**config.mk**
```make
export PLATFORM = asap7
export DESIGN_NAME = timer_cmp_irq
export DESIGN_NICKNAME = d
export VERILOG_FILES = /design/src/rtl/timer_cmp_irq.sv
export SDC_FILE = /design/constraint.sdc
export NUM_CORES = 1
export LEC_CHECK = 0
export BUFFER_PORTS_ARGS = -buffer_cell BUFx2_ASAP7_75t_R
export CAP_MARGIN = 10
export CELL_PAD_IN_SITES_DETAIL_PLACEMENT = 2
export CELL_PAD_IN_SITES_GLOBAL_PLACEMENT = 2
export CORE_MARGIN = 1.2
export CORE_UTILIZATION = 40
export CORNER = BC
export DETAILED_ROUTE_END_ITERATION = 8
export HOLD_SLACK_MARGIN = 6.0
export PLACE_DENSITY = 0.91
export SLEW_MARGIN = 20
export SYNTH_ARGS = -nofsm -noshare
export SYNTH_HDL_FRONTEND = slang
export SYNTH_SLANG_ARGS = --single-unit
```
**constraint.sdc**
```tcl
# times in ps, capacitances in fF
create_clock -name clk -period 810 [get_ports clk]
set_input_delay 81 -clock clk [delete_from_list [all_inputs] [get_ports clk]]
set_output_delay 81 -clock clk [all_outputs]
set_load 0.5 [all_outputs]
```
**src/rtl/timer_cmp_irq.sv**
```systemverilog
// Machine-timer compare stage: raises an interrupt when the upstream count reaches CMP,
// with one-shot / auto-reload modes, pending/ack handshake and a saturating overrun count.
module timer_cmp_irq #(
  parameter int unsigned WIDTH = 32,
  parameter int unsigned OVR_W = 8
) (
  input  logic             clk,
  input  logic             rst,
  input  logic [WIDTH-1:0] count,
  input  logic             wr_en,
  input  logic [1:0]       addr,
  input  logic [WIDTH-1:0] wr_data,
  output logic [WIDTH-1:0] rd_data,
  input  logic             irq_ack,
  output logic             irq
);

  localparam int unsigned PAD_W  = WIDTH - OVR_W - 8;
  localparam int unsigned CTRL_W = 3;

  typedef enum logic [1:0] {
    ST_OFF   = 2'd0,
    ST_ARMED = 2'd1,
    ST_HOLD  = 2'd2
  } state_e;

  state_e              state_q, state_d;
  logic [CTRL_W-1:0]   ctrl_q, ctrl_d;
  logic [WIDTH-1:0]    cmp_q, cmp_d;
  logic [WIDTH-1:0]    period_q, period_d;
  logic                pending_q, pending_d;
  logic [OVR_W-1:0]    ovr_q, ovr_d;

  logic [WIDTH-1:0]    diff;
  logic                match;
  logic                fire;
  logic                wr_ctrl, wr_cmp, wr_per, wr_stat;

  assign wr_ctrl = wr_en && (addr == 2'd0);
  assign wr_cmp  = wr_en && (addr == 2'd1);
  assign wr_per  = wr_en && (addr == 2'd2);
  assign wr_stat = wr_en && (addr == 2'd3);

  // Wrap-safe "reached": count is at or within half the range past CMP.
  assign diff  = count - cmp_q;
  assign match = ~diff[WIDTH-1];
  assign fire  = (state_q == ST_ARMED) && match && !wr_cmp && !wr_per;

  always_ff @(posedge clk or posedge rst) begin
    if (rst) begin
      state_q   <= ST_OFF;
      ctrl_q    <= '0;
      cmp_q     <= '0;
      period_q  <= '0;
      pending_q <= 1'b0;
      ovr_q     <= '0;
    end else begin
      state_q   <= state_d;
      ctrl_q    <= ctrl_d;
      cmp_q     <= cmp_d;
      period_q  <= period_d;
      pending_q <= pending_d;
      ovr_q     <= ovr_d;
    end
  end

  always_comb begin
    state_d   = state_q;
    ctrl_d    = ctrl_q;
    cmp_d     = cmp_q;
    period_d  = period_q;
    pending_d = pending_q;
    ovr_d     = ovr_q;

    case (state_q)
      ST_ARMED: if (fire && !ctrl_q[1]) state_d = ST_HOLD;
      ST_HOLD:  if (wr_cmp) state_d = ST_ARMED;
      default:  state_d = state_q;
    endcase

    // CTRL write overrides the FSM; re-enabling from HOLD keeps HOLD.
    if (wr_ctrl) begin
      ctrl_d = wr_data[CTRL_W-1:0];
      if (!wr_data[0]) begin
        state_d = ST_OFF;
      end else if (state_q == ST_OFF) begin
        state_d = ST_ARMED;
      end
    end

    if (wr_cmp) begin
      cmp_d = wr_data;
    end else if (fire && ctrl_q[1]) begin
      cmp_d = cmp_q + period_q;
    end

    if (wr_per) period_d = wr_data;

    // Fire has priority over ack and STATUS clear for pending.
    if (wr_stat && wr_data[0]) pending_d = 1'b0;
    if (irq_ack)               pending_d = 1'b0;
    if (fire)                  pending_d = 1'b1;

    if (wr_stat) begin
      ovr_d = '0;
    end else if (fire && pending_q && !irq_ack && (ovr_q != {OVR_W{1'b1}})) begin
      ovr_d = ovr_q + OVR_W'(1);
    end
  end

  always_comb begin
    rd_data = '0;
    case (addr)
      2'd0:    rd_data = {{(WIDTH-CTRL_W){1'b0}}, ctrl_q};
      2'd1:    rd_data = cmp_q;
      2'd2:    rd_data = period_q;
      2'd3:    rd_data = {{PAD_W{1'b0}}, ovr_q, 5'b0, 2'(state_q), pending_q};
      default: rd_data = '0;
    endcase
  end

  assign irq = pending_q & ctrl_q[2];

endmodule
```
==> out/qor.yml, run 1 <==
synth:
  synth_area_leaders: "DFFASRHQNx1 28%, AO21x1 7.7%, XOR2x2 6.6%, NAND2x1 5.4%, OA21x2 5.1%"
  netlist_instances: 828
  async_flop_share_pct: 100
  yosysSeqAreaShare_pct: 27.7
  syn_area_um2: 107
  synth_area_per_cell_um2: 0.129
  ys_ff_latch: 78
  synthFlopType: "DFFASRHQNx1"
  synth_cell_type_count: 39
  ys.warnings.count: 1
  synth_top_area_cell: "DFFASRHQNx1"
  synth.top_cell.area_share_pct: 27.7
setup_path:
  required_ps: 845
  cp-start-kind: "input port"
  slowest_stage: "AND3x1"
  cp_max_fo: 33
  worst_r2r_path_depth: 10
  r2r_end: "cmp_q[17]$_DFFE_PP0P_"
  crit_type: "input port to flop"
  r2r-start: "cmp_q[22]$_DFFE_PP0P_"
  cp-startpoint: "addr[1]"
  crit_arrival_ps: 562
  r2r_slack_ps: 356
  crit_path_end_kind: "flop"
  cp-endpoint: "cmp_q[12]$_DFFE_PP0P_"
  cp_cell_sequence: "BUFx2, INVx1, AND3x1, INVx1, AND4x1, AND3x1, NAND2x1, BUFx3, AND3x2, AO21x1, AO221x1"
  slowest_delay_ps: 97
floorplanning:
  die_w_um: 18.7
  core_um2: 259
  rows: 59
  die_h_um: 18.7
  io_pins: 103
  start_util_pct: 41.2
  die_area_um2: 351
clock_network:
  ctsResizeCount: 0
  postCtsHoldBufs: 0
  clkLatencyLatePin_ps: 49
  clkTransAtPathRegs_ps: 19
  cts-root-buf: "BUFx4"
  postCtsSetupBuffers: 0
  cts_tree: "done"
  cts_buffer_depth: 2
  cts_buffers: 9
  clkSinkCount: 78
  htreeDepth: 3
route:
  dr_wl_m3_mm: 1.49
  drt_pass1_iterations: 4
  postRouteAntennaNets: 0
  wl_m2_mm: 1.15
  viasPerCell: 7.90
  drc: 0
  wl_per_cell_um: 2.76
  route.m4.wl_um: 244
  drtIter0Drc: 184
  vias: 8481
  wirelength_mm: 2.96
place:
  dp_hpwl_mm: 2.24
  io_buffers: 102
  gp_congestion: 0.588
  pre_cts_ws_ps: 242
  dp.cells: 1057
cells_and_area:
  layout-drive-gt1-share_pct: 39.5
  finalNonFillerCells: 1073
  antennaDiodeCount: 0
  syn_to_final_growth_pct: 10.1
  nNetsFinal: 1021
pwr:
  power_mw: 1.20
  peakVddDrop_uv: 2750
  cellPowerDensity_nw_per_um2: 10200
  power.leakage_nw: 64.3
sta:
  fin_crit_sh_pct: 65.1
  clock_skew_ps: 3.62
  finalSetupViolCount: 0
  hold_viol: 0
  slew_viol_final: 0
  timing.fmax_mhz: 1900
  setup_ws_ps: 283
  rsz0062_at_grt: "no"
  final.setup.tns_ps: 0
  maxSlewHeadroom_pct: 34.1
  tightest_slew_ps: 211
  period_needed_ps: 527
grt:
  grt_pass1_vias: 7926
  grt_pass1_wl_mm: 4.43
  gr-usage-all-layers_pct: 10.1
  grt_overflow: 0
  grt_max_degree: 60
worst_hold_path:
  hold_path.class: "flop to flop"
outcome:
  status: "finished clean"
job:
  maxCapViolations: 0
-- routing by layer --
layer,global-route usage [%],vias to the layer above,part of all wire (%)
M1,-,3052,-
M2,23.4,4890,39
M3,21.1,473,50
M4,2.27,66,8.2
M5,2.26,0,2.7
M6,0,0,0
M7,0,-,0
-- sequential cells by signal, summed over array words and instances (netlist names) --
signal     flops
ctrl_q         3
pending_q      1
ovr_q          8
state_q        2
period_q      32
cmp_q         32
-- critical path: cells and delay by family --
family | cells | cell delay (ps)
AND/OR/NAND/NOR | 5 | 219
buffers and inverters | 4 | 204
AO/OA/AOI/OAI | 2 | 40
-- power by group --
group	internal, mW	switching [mW]	leakage [nW]	total (mW)
Combinational	0.446	0.354	54.0	0.800
Clock	0.0427	0.0561	1.22	0.0987
Sequential	0.194	0.109	9.13	0.303
-- layout by cell type (no fill, tap or decap), types with 7 or more instances in the layout --
cell type      n
BUFx2        104
AO21x1        94
INVx1         82
DFFASRHQNx1   78
TIEHIx1       78
NAND2x1       66
OA21x2        53
XOR2x2        44
XNOR2x2       33
OA211x2       32
OAI22x1       31
OR2x2         27
MAJx2         27
NOR2x1        23
AND2x2        20
AND3x1        18
OAI21x1       18
AO22x1        17
AO221x1       13
AO32x1        11
OR3x1          9
AOI21x1        9
BUFx4          9
AOI211x1       8
OR4x1          7
OA22x2         7
-- synth_stat cells, types with 11 or more instances --
library cell and n:
XNOR2x2 33, AND3x1 18, AND2x2 20, INVx1 83, BUFx2 64, OA211x2 32, MAJx2 27, OAI22x1 31
DFFASRHQNx1 78, AO22x1 17, OR2x2 27, AO221x1 13, OA21x2 53, XOR2x2 44, AO21x1 94, OAI21x1 18
NAND2x1 66, NOR2x1 23, AO32x1 11
-- worst min path at each step --
stage	startpoint	endpoint	slack [ps]	depth (start not counted)
final	ctrl_q[0]$_DFFE_PP0P_	ctrl_q[0]$_DFFE_PP0P_	41	1
after global placement	ctrl_q[0]$_DFFE_PP0P_	ctrl_q[0]$_DFFE_PP0P_	41	1
after CTS	ctrl_q[0]$_DFFE_PP0P_	ctrl_q[0]$_DFFE_PP0P_	42	1
after global routing	rst	period_q[31]$_DFFE_PP0P_	39	2
after detailed placement	ctrl_q[0]$_DFFE_PP0P_	ctrl_q[0]$_DFFE_PP0P_	41	1
after floorplan	ctrl_q[0]$_DFFE_PP0P_	ctrl_q[0]$_DFFE_PP0P_	40	1
-- stage by stage --
stage	hold WS, ps	util (%)	cell area [µm²]
2_1_floorplan	39.6	-	110
3_3_place_gp	41.0	44.7	116
3_5_place_dp	41.4	44.7	116
4_1_cts	41.6	45.3	117
5_1_grt	38.8	45.3	117
6_report	41.3	45.3	117
-- layout make-up --
type                       instances  area (µm²)
clock inverter                     3       0.219
tap                              118        3.44
clock buffer                      13        1.41
inverter                          83        3.65
multi-input combinational        593        67.8
sequential                        78        29.6
timing repair buffer             107        7.87
tie                               78        3.41
fill                            1699         142
-- cells by family after synthesis --
| kind of cell | after synthesis | synth area share [%] |
|---|---|---|
| xor gates and xnor gates | 77 | 11.6 |
| other | 1 | 0.0410 |
| adders and majority gates | 28 | 3.52 |
| buffers and inverters | 156 | 8.63 |
| AOI/OAI and AO/OA | 302 | 32.6 |
| DFF | 78 | 27.7 |
| and+or+nand+nor | 186 | 15.9 |
No activity file was read; power rests on OpenSTA's default activity.
==> run 2: changes to the inputs <==
ABC_AREA = 1   (was unset)
CORE_UTILIZATION = 39   (was 40)
PLACE_DENSITY = 0.9   (was 0.91)
clock period = 520 ps   (was 810 ps; I/O delays follow)
==> out/qor.yml, run 2 <==
route:
  viasPerCell: 7.14
  wl_per_cell_um: 2.40
  postRouteAntennaNets: 0
  dr_wl_m3_mm: 1.63
  wl_m2_mm: 1.31
  drt_pass1_iterations: 4
  route.m4.wl_um: 218
  wirelength_mm: 3.24
  drc: 0
  vias: 9643
  drtIter0Drc: 148
sta:
  rsz0062_at_grt: "no"
  slew_viol_final: 0
  timing.fmax_mhz: 2990
  finalSetupViolCount: 0
  hold_viol: 0
  clock_skew_ps: 4.55
  final.setup.tns_ps: 0
  fin_crit_sh_pct: 64.3
  period_needed_ps: 334
  tightest_slew_ps: 183
  maxSlewHeadroom_pct: 42.7
clock_network:
  ctsResizeCount: 0
  htreeDepth: 3
  clkTransAtPathRegs_ps: 22
  postCtsSetupBuffers: 0
  cts_buffers: 9
  cts_tree: "done"
  clkLatencyLatePin_ps: 51
  cts-root-buf: "BUFx4"
  postCtsHoldBufs: 0
  cts_buffer_depth: 2
  clkSinkCount: 78
floorplanning:
  start_util_pct: 39.5
  io_pins: 103
  die_h_um: 20.4
  die_w_um: 20.4
  core_um2: 319
  rows: 66
  die_area_um2: 415
cells_and_area:
  top_regs: "cmp_q x32, period_q x32, ovr_q x8"
  syn_to_final_growth_pct: 9.37
  layout_common_cells: "161 x INVx1, 124 x NAND2x1, 103 x BUFx2, 96 x NOR2x1, 88 x AO21x1"
  layout-drive-gt1-share_pct: 26.1
  nNetsFinal: 1284
  fillers: 2135
  fin_area_um2: 138
  mostFrequentLayoutCell: "INVx1"
  antennaDiodeCount: 0
synth:
  synth_area_leaders: "DFFASRHQNx1 23%, XOR2x2 9.0%, NAND2x1 8.6%, AOI21x1 8.0%, NOR2x1 6.7%"
  synth_cell_type_count: 36
  synth_area_per_cell_um2: 0.118
  syn_area_um2: 126
  synth.most_common_cell: "INVx1"
  synth.top_cell.area_share_pct: 23.5
  yosysSeqAreaShare_pct: 23.5
  ys_ff_latch: 78
  ys.warnings.count: 1
  netlist_instances: 1068
  synth_common_cells: "162 x INVx1, 124 x NAND2x1, 96 x NOR2x1"
  async_flop_share_pct: 100
  synth_top_area_cell: "DFFASRHQNx1"
  synthFlopType: "DFFASRHQNx1"
pwr:
  power.leakage_nw: 78.9
  peakVddDrop_uv: 2300
  cellPowerDensity_nw_per_um2: 13900
grt:
  grt_max_degree: 70
  grt_pass1_wl_mm: 5.01
  gr-usage-all-layers_pct: 9.53
  grt_overflow: 0
  grt_pass1_vias: 9499
setup_path:
  required_ps: 556
  crit_type: "flop to flop"
  cp-start-kind: "flop"
  cp_max_fo: 26
  crit_path_end_kind: "flop"
  crit_arrival_ps: 370
job:
  maxCapViolations: 0
outcome:
  status: "finished clean"
worst_hold_path:
  hold_path.class: "input port to async pin"
place:
  gp_congestion: 0.565
  io_buffers: 102
  dp_hpwl_mm: 2.55
  postPlaceCellArea_um2: 136
==> run 2: logic make-up (layout without fill, tap and decap cells) <==
family / after synthesis / after routing / share of synthesized area [%]
buffers and inverters: 216 / 289 / 9.88
other: 1 / 78 / 0.0347
and+or+nand+nor: 392 / 392 / 29.4
DFF: 78 / 78 / 23.5
adders and majority gates: 6 / 6 / 0.682
AOI/OAI and AO/OA: 281 / 281 / 24.5
xor gates and xnor gates: 94 / 94 / 12.0
==> run 2: worst paths after layout <==
kind / start / endpoint / slack (ps) / depth (start not counted)
max: cmp_q[14]$_DFFE_PP0P_ / cmp_q[31]$_DFFE_PP0P_ / 186 / 12
min: rst / period_q[28]$_DFFE_PP0P_ / 14 / 2
max reg2reg: cmp_q[14]$_DFFE_PP0P_ / cmp_q[31]$_DFFE_PP0P_ / 186 / 12
min reg2reg: ctrl_q[0]$_DFFE_PP0P_ / ctrl_q[0]$_DFFE_PP0P_ / 40 / 1
max in group asynchronous: rst / cmp_q[13]$_DFFE_PP0P_ / 404 / 3
min in group clk: wr_data[24] / cmp_q[24]$_DFFE_PP0P_ / 22 / 4
==> run 2: layer usage <==
layer | up-vias | track usage, % | part of all wire (%)
M5 | 3 | 1.73 | 2.3
M1 | 3619 | - | -
M2 | 5554 | 22.4 | 41
M7 | - | 0 | 0
M4 | 77 | 1.65 | 6.7
M3 | 390 | 20.2 | 50
M6 | 0 | 0 | 0.031
==> run 2: per-stage QoR <==
stage	instances	setup WS [ps]	hold WS, ps	utilization [%]	total power [mW]
2_1_floorplan	1145	254	38.3	-	1.64
3_3_place_gp	1334	175	39.4	42.6	1.73
3_5_place_dp	1334	165	40.4	42.6	1.75
4_1_cts	1350	190	15.7	43.2	1.92
5_1_grt	1350	178	13.9	43.2	1.99
6_report	1350	186	14.0	43.2	1.91
==> run 2: area by class of cell <==
type                       count  area (µm²)  share of cell area [%]
tie                           78        3.41                    2.47
tap                          132        3.85                    2.79
clock inverter                 4       0.350                   0.254
inverter                     163        7.16                    5.19
clock buffer                  12        1.40                    1.02
multi-input combinational    773        84.0                    60.9
timing repair buffer         110        8.14                    5.90
sequential                    78        29.6                    21.4
==> run 2: critical path, stage by stage (launching register included) <==
cell	delay, ps
DFFASRHQNx1	65
XOR2x2	35
NAND2x2	8
NOR2x1	13
INVx1	9
OAI21x1	17
INVx1	11
AOI21x1	11
OAI21x1	9
AOI21x1	25
AND2x2	70
OAI21x1	26
NAND2x2	14
==> run 2: power by group <==
group          switching (mW)  leakage (nW)  internal, mW  total [mW]
clock                  0.0905          1.37        0.0703       0.161
combinational           0.694          68.8         0.611        1.31
sequential              0.149          8.78         0.296       0.445
==> run 3: changes to the inputs <==
clock period = 310 ps   (was 520 ps; I/O delays follow)
==> out/qor.yml, run 3 (same netlist as run 2, synthesis figures left out) <==
sta:
  maxSlewHeadroom_pct: 49.3
  rsz0062_at_grt: "no"
  hold_viol: 0
  period_needed_ps: 292
  fin_crit_sh_pct: 94.3
  timing.hold.ws_ps: 12.5
  timing.fmax_mhz: 3420
  final.setup.tns_ps: 0
  clock_skew_ps: 3.66
  setup_ws_ps: 17.6
  tightest_slew_ps: 162
  finalSetupViolCount: 0
  slew_viol_final: 0
floorplanning:
  core_um2: 319
  die_area_um2: 415
  start_util_pct: 39.5
  rows: 66
  die_w_um: 20.4
  die_h_um: 20.4
  io_pins: 103
place:
  dp_hpwl_mm: 2.63
  postPlaceCellArea_um2: 138
  gp_congestion: 0.570
  pre_cts_ws_ps: 20.8
  io_buffers: 102
  dp.cells: 1352
route:
  drt_pass1_iterations: 4
  drtIter0Drc: 153
  wl_per_cell_um: 2.36
  postRouteAntennaNets: 0
  wirelength_mm: 3.31
  viasPerCell: 6.98
  dr_wl_m3_mm: 1.64
  route.m4.wl_um: 221
  vias: 9799
  drc: 0
  wl_m2_mm: 1.36
clock_network:
  cts-root-buf: "BUFx4"
  cts_tree: "done"
  cts_buffer_depth: 2
  clkSinkCount: 78
  clkTransAtPathRegs_ps: 19
  htreeDepth: 3
  clkLatencyLatePin_ps: 51
  postCtsSetupBuffers: 0
  cts_buffers: 9
setup_path:
  crit_path_end_kind: "flop"
  cp-start-kind: "flop"
  crit_arrival_ps: 329
  cp-startpoint: "cmp_q[20]$_DFFE_PP0P_"
  cp_max_fo: 15
  crit_type: "flop to flop"
  r2r-start: "cmp_q[20]$_DFFE_PP0P_"
  required_ps: 347
pwr:
  power.leakage_nw: 82.3
  peakVddDrop_uv: 4000
  cellPowerDensity_nw_per_um2: 23100
  power_mw: 3.28
cells_and_area:
  mostFrequentLayoutCell: "INVx1"
  finalNonFillerCells: 1403
  fillers: 2213
  syn_to_final_growth_pct: 12.8
  layout_common_cells: "161 x INVx1, 137 x BUFx2, 124 x NAND2x1, 96 x NOR2x1, 88 x AO21x1"
  fin_util_pct: 44.5
  nNetsFinal: 1337
  layout-drive-gt1-share_pct: 29.2
  top_regs: "cmp_q x32, period_q x32, ovr_q x8"
  fin_area_um2: 142
  antennaDiodeCount: 0
job:
  maxCapViolations: 0
grt:
  grt_pass1_vias: 9654
  grt_overflow: 0
  grt_pass1_wl_mm: 5.16
  grt_max_degree: 69
  gr-usage-all-layers_pct: 9.85
worst_hold_path:
  min-delay-start: "wr_data[24]"
  hold_path.class: "input port to flop"
outcome:
  status: "finished clean"
## run 3: changes by cell type in the layout (fill, tap and decap cells not counted), sizes merged
cell,before,now
BUF,122,175
## run 3: final cells by class
type | count | area (µm²) | area share (%)
clock buffer | 12 | 1.56 | 1.10
clock inverter | 4 | 0.321 | 0.226
inverter | 163 | 7.16 | 5.03
multi-input combinational | 773 | 84.0 | 59.1
sequential | 78 | 29.6 | 20.8
tap | 132 | 3.85 | 2.71
tie | 78 | 3.41 | 2.40
timing repair buffer | 163 | 12.4 | 8.70
## run 3: where the power goes
part	leakage [nW]	total [mW]	internal (mW)	switching (mW)
clock	1.52	0.286	0.135	0.152
sequential	8.78	0.692	0.497	0.195
combinational	72.0	2.30	1.07	1.23
## run 3: worst paths after layout
check	endpoint	slack, ps	cells past startpoint
worst max-delay path	cmp_q[28]$_DFFE_PP0P_	18	13
worst min-delay path	cmp_q[24]$_DFFE_PP0P_	12	5
worst max register to register	cmp_q[28]$_DFFE_PP0P_	18	13
worst min register to register	ctrl_q[0]$_DFFE_PP0P_	41	1
max in group asynchronous	cmp_q[13]$_DFFE_PP0P_	209	5
min in group asynchronous	period_q[28]$_DFFE_PP0P_	17	4
## run 3: critical path: stages (launching register included)
cell and delay (ps):
DFFASRHQNx1 59, NOR2x1 20, NOR2x1 19, INVx1 12, NOR3x1 14, NAND2x1 16, NOR2x1 13, OAI21x1 8
NAND3x1 9, AOI21x1 21, AND2x2 20, BUFx3 30, OAI21x1 19, NAND2x2 12
## run 3: routing by layer
metal	GRT usage (%)	vias to the layer above	part of all wire [%]
M1	-	3724	-
M2	23.2	5572	41
M3	20.5	431	50
M4	1.71	72	6.7
M5	2.16	0	2.5
M6	0	0	0
M7	0	-	0
## run 3: timing repair
action,4_1_cts,5_1_grt
hold buffers,35,0
endpoints found under the hold margin,90,0
gates resized for setup,0,0
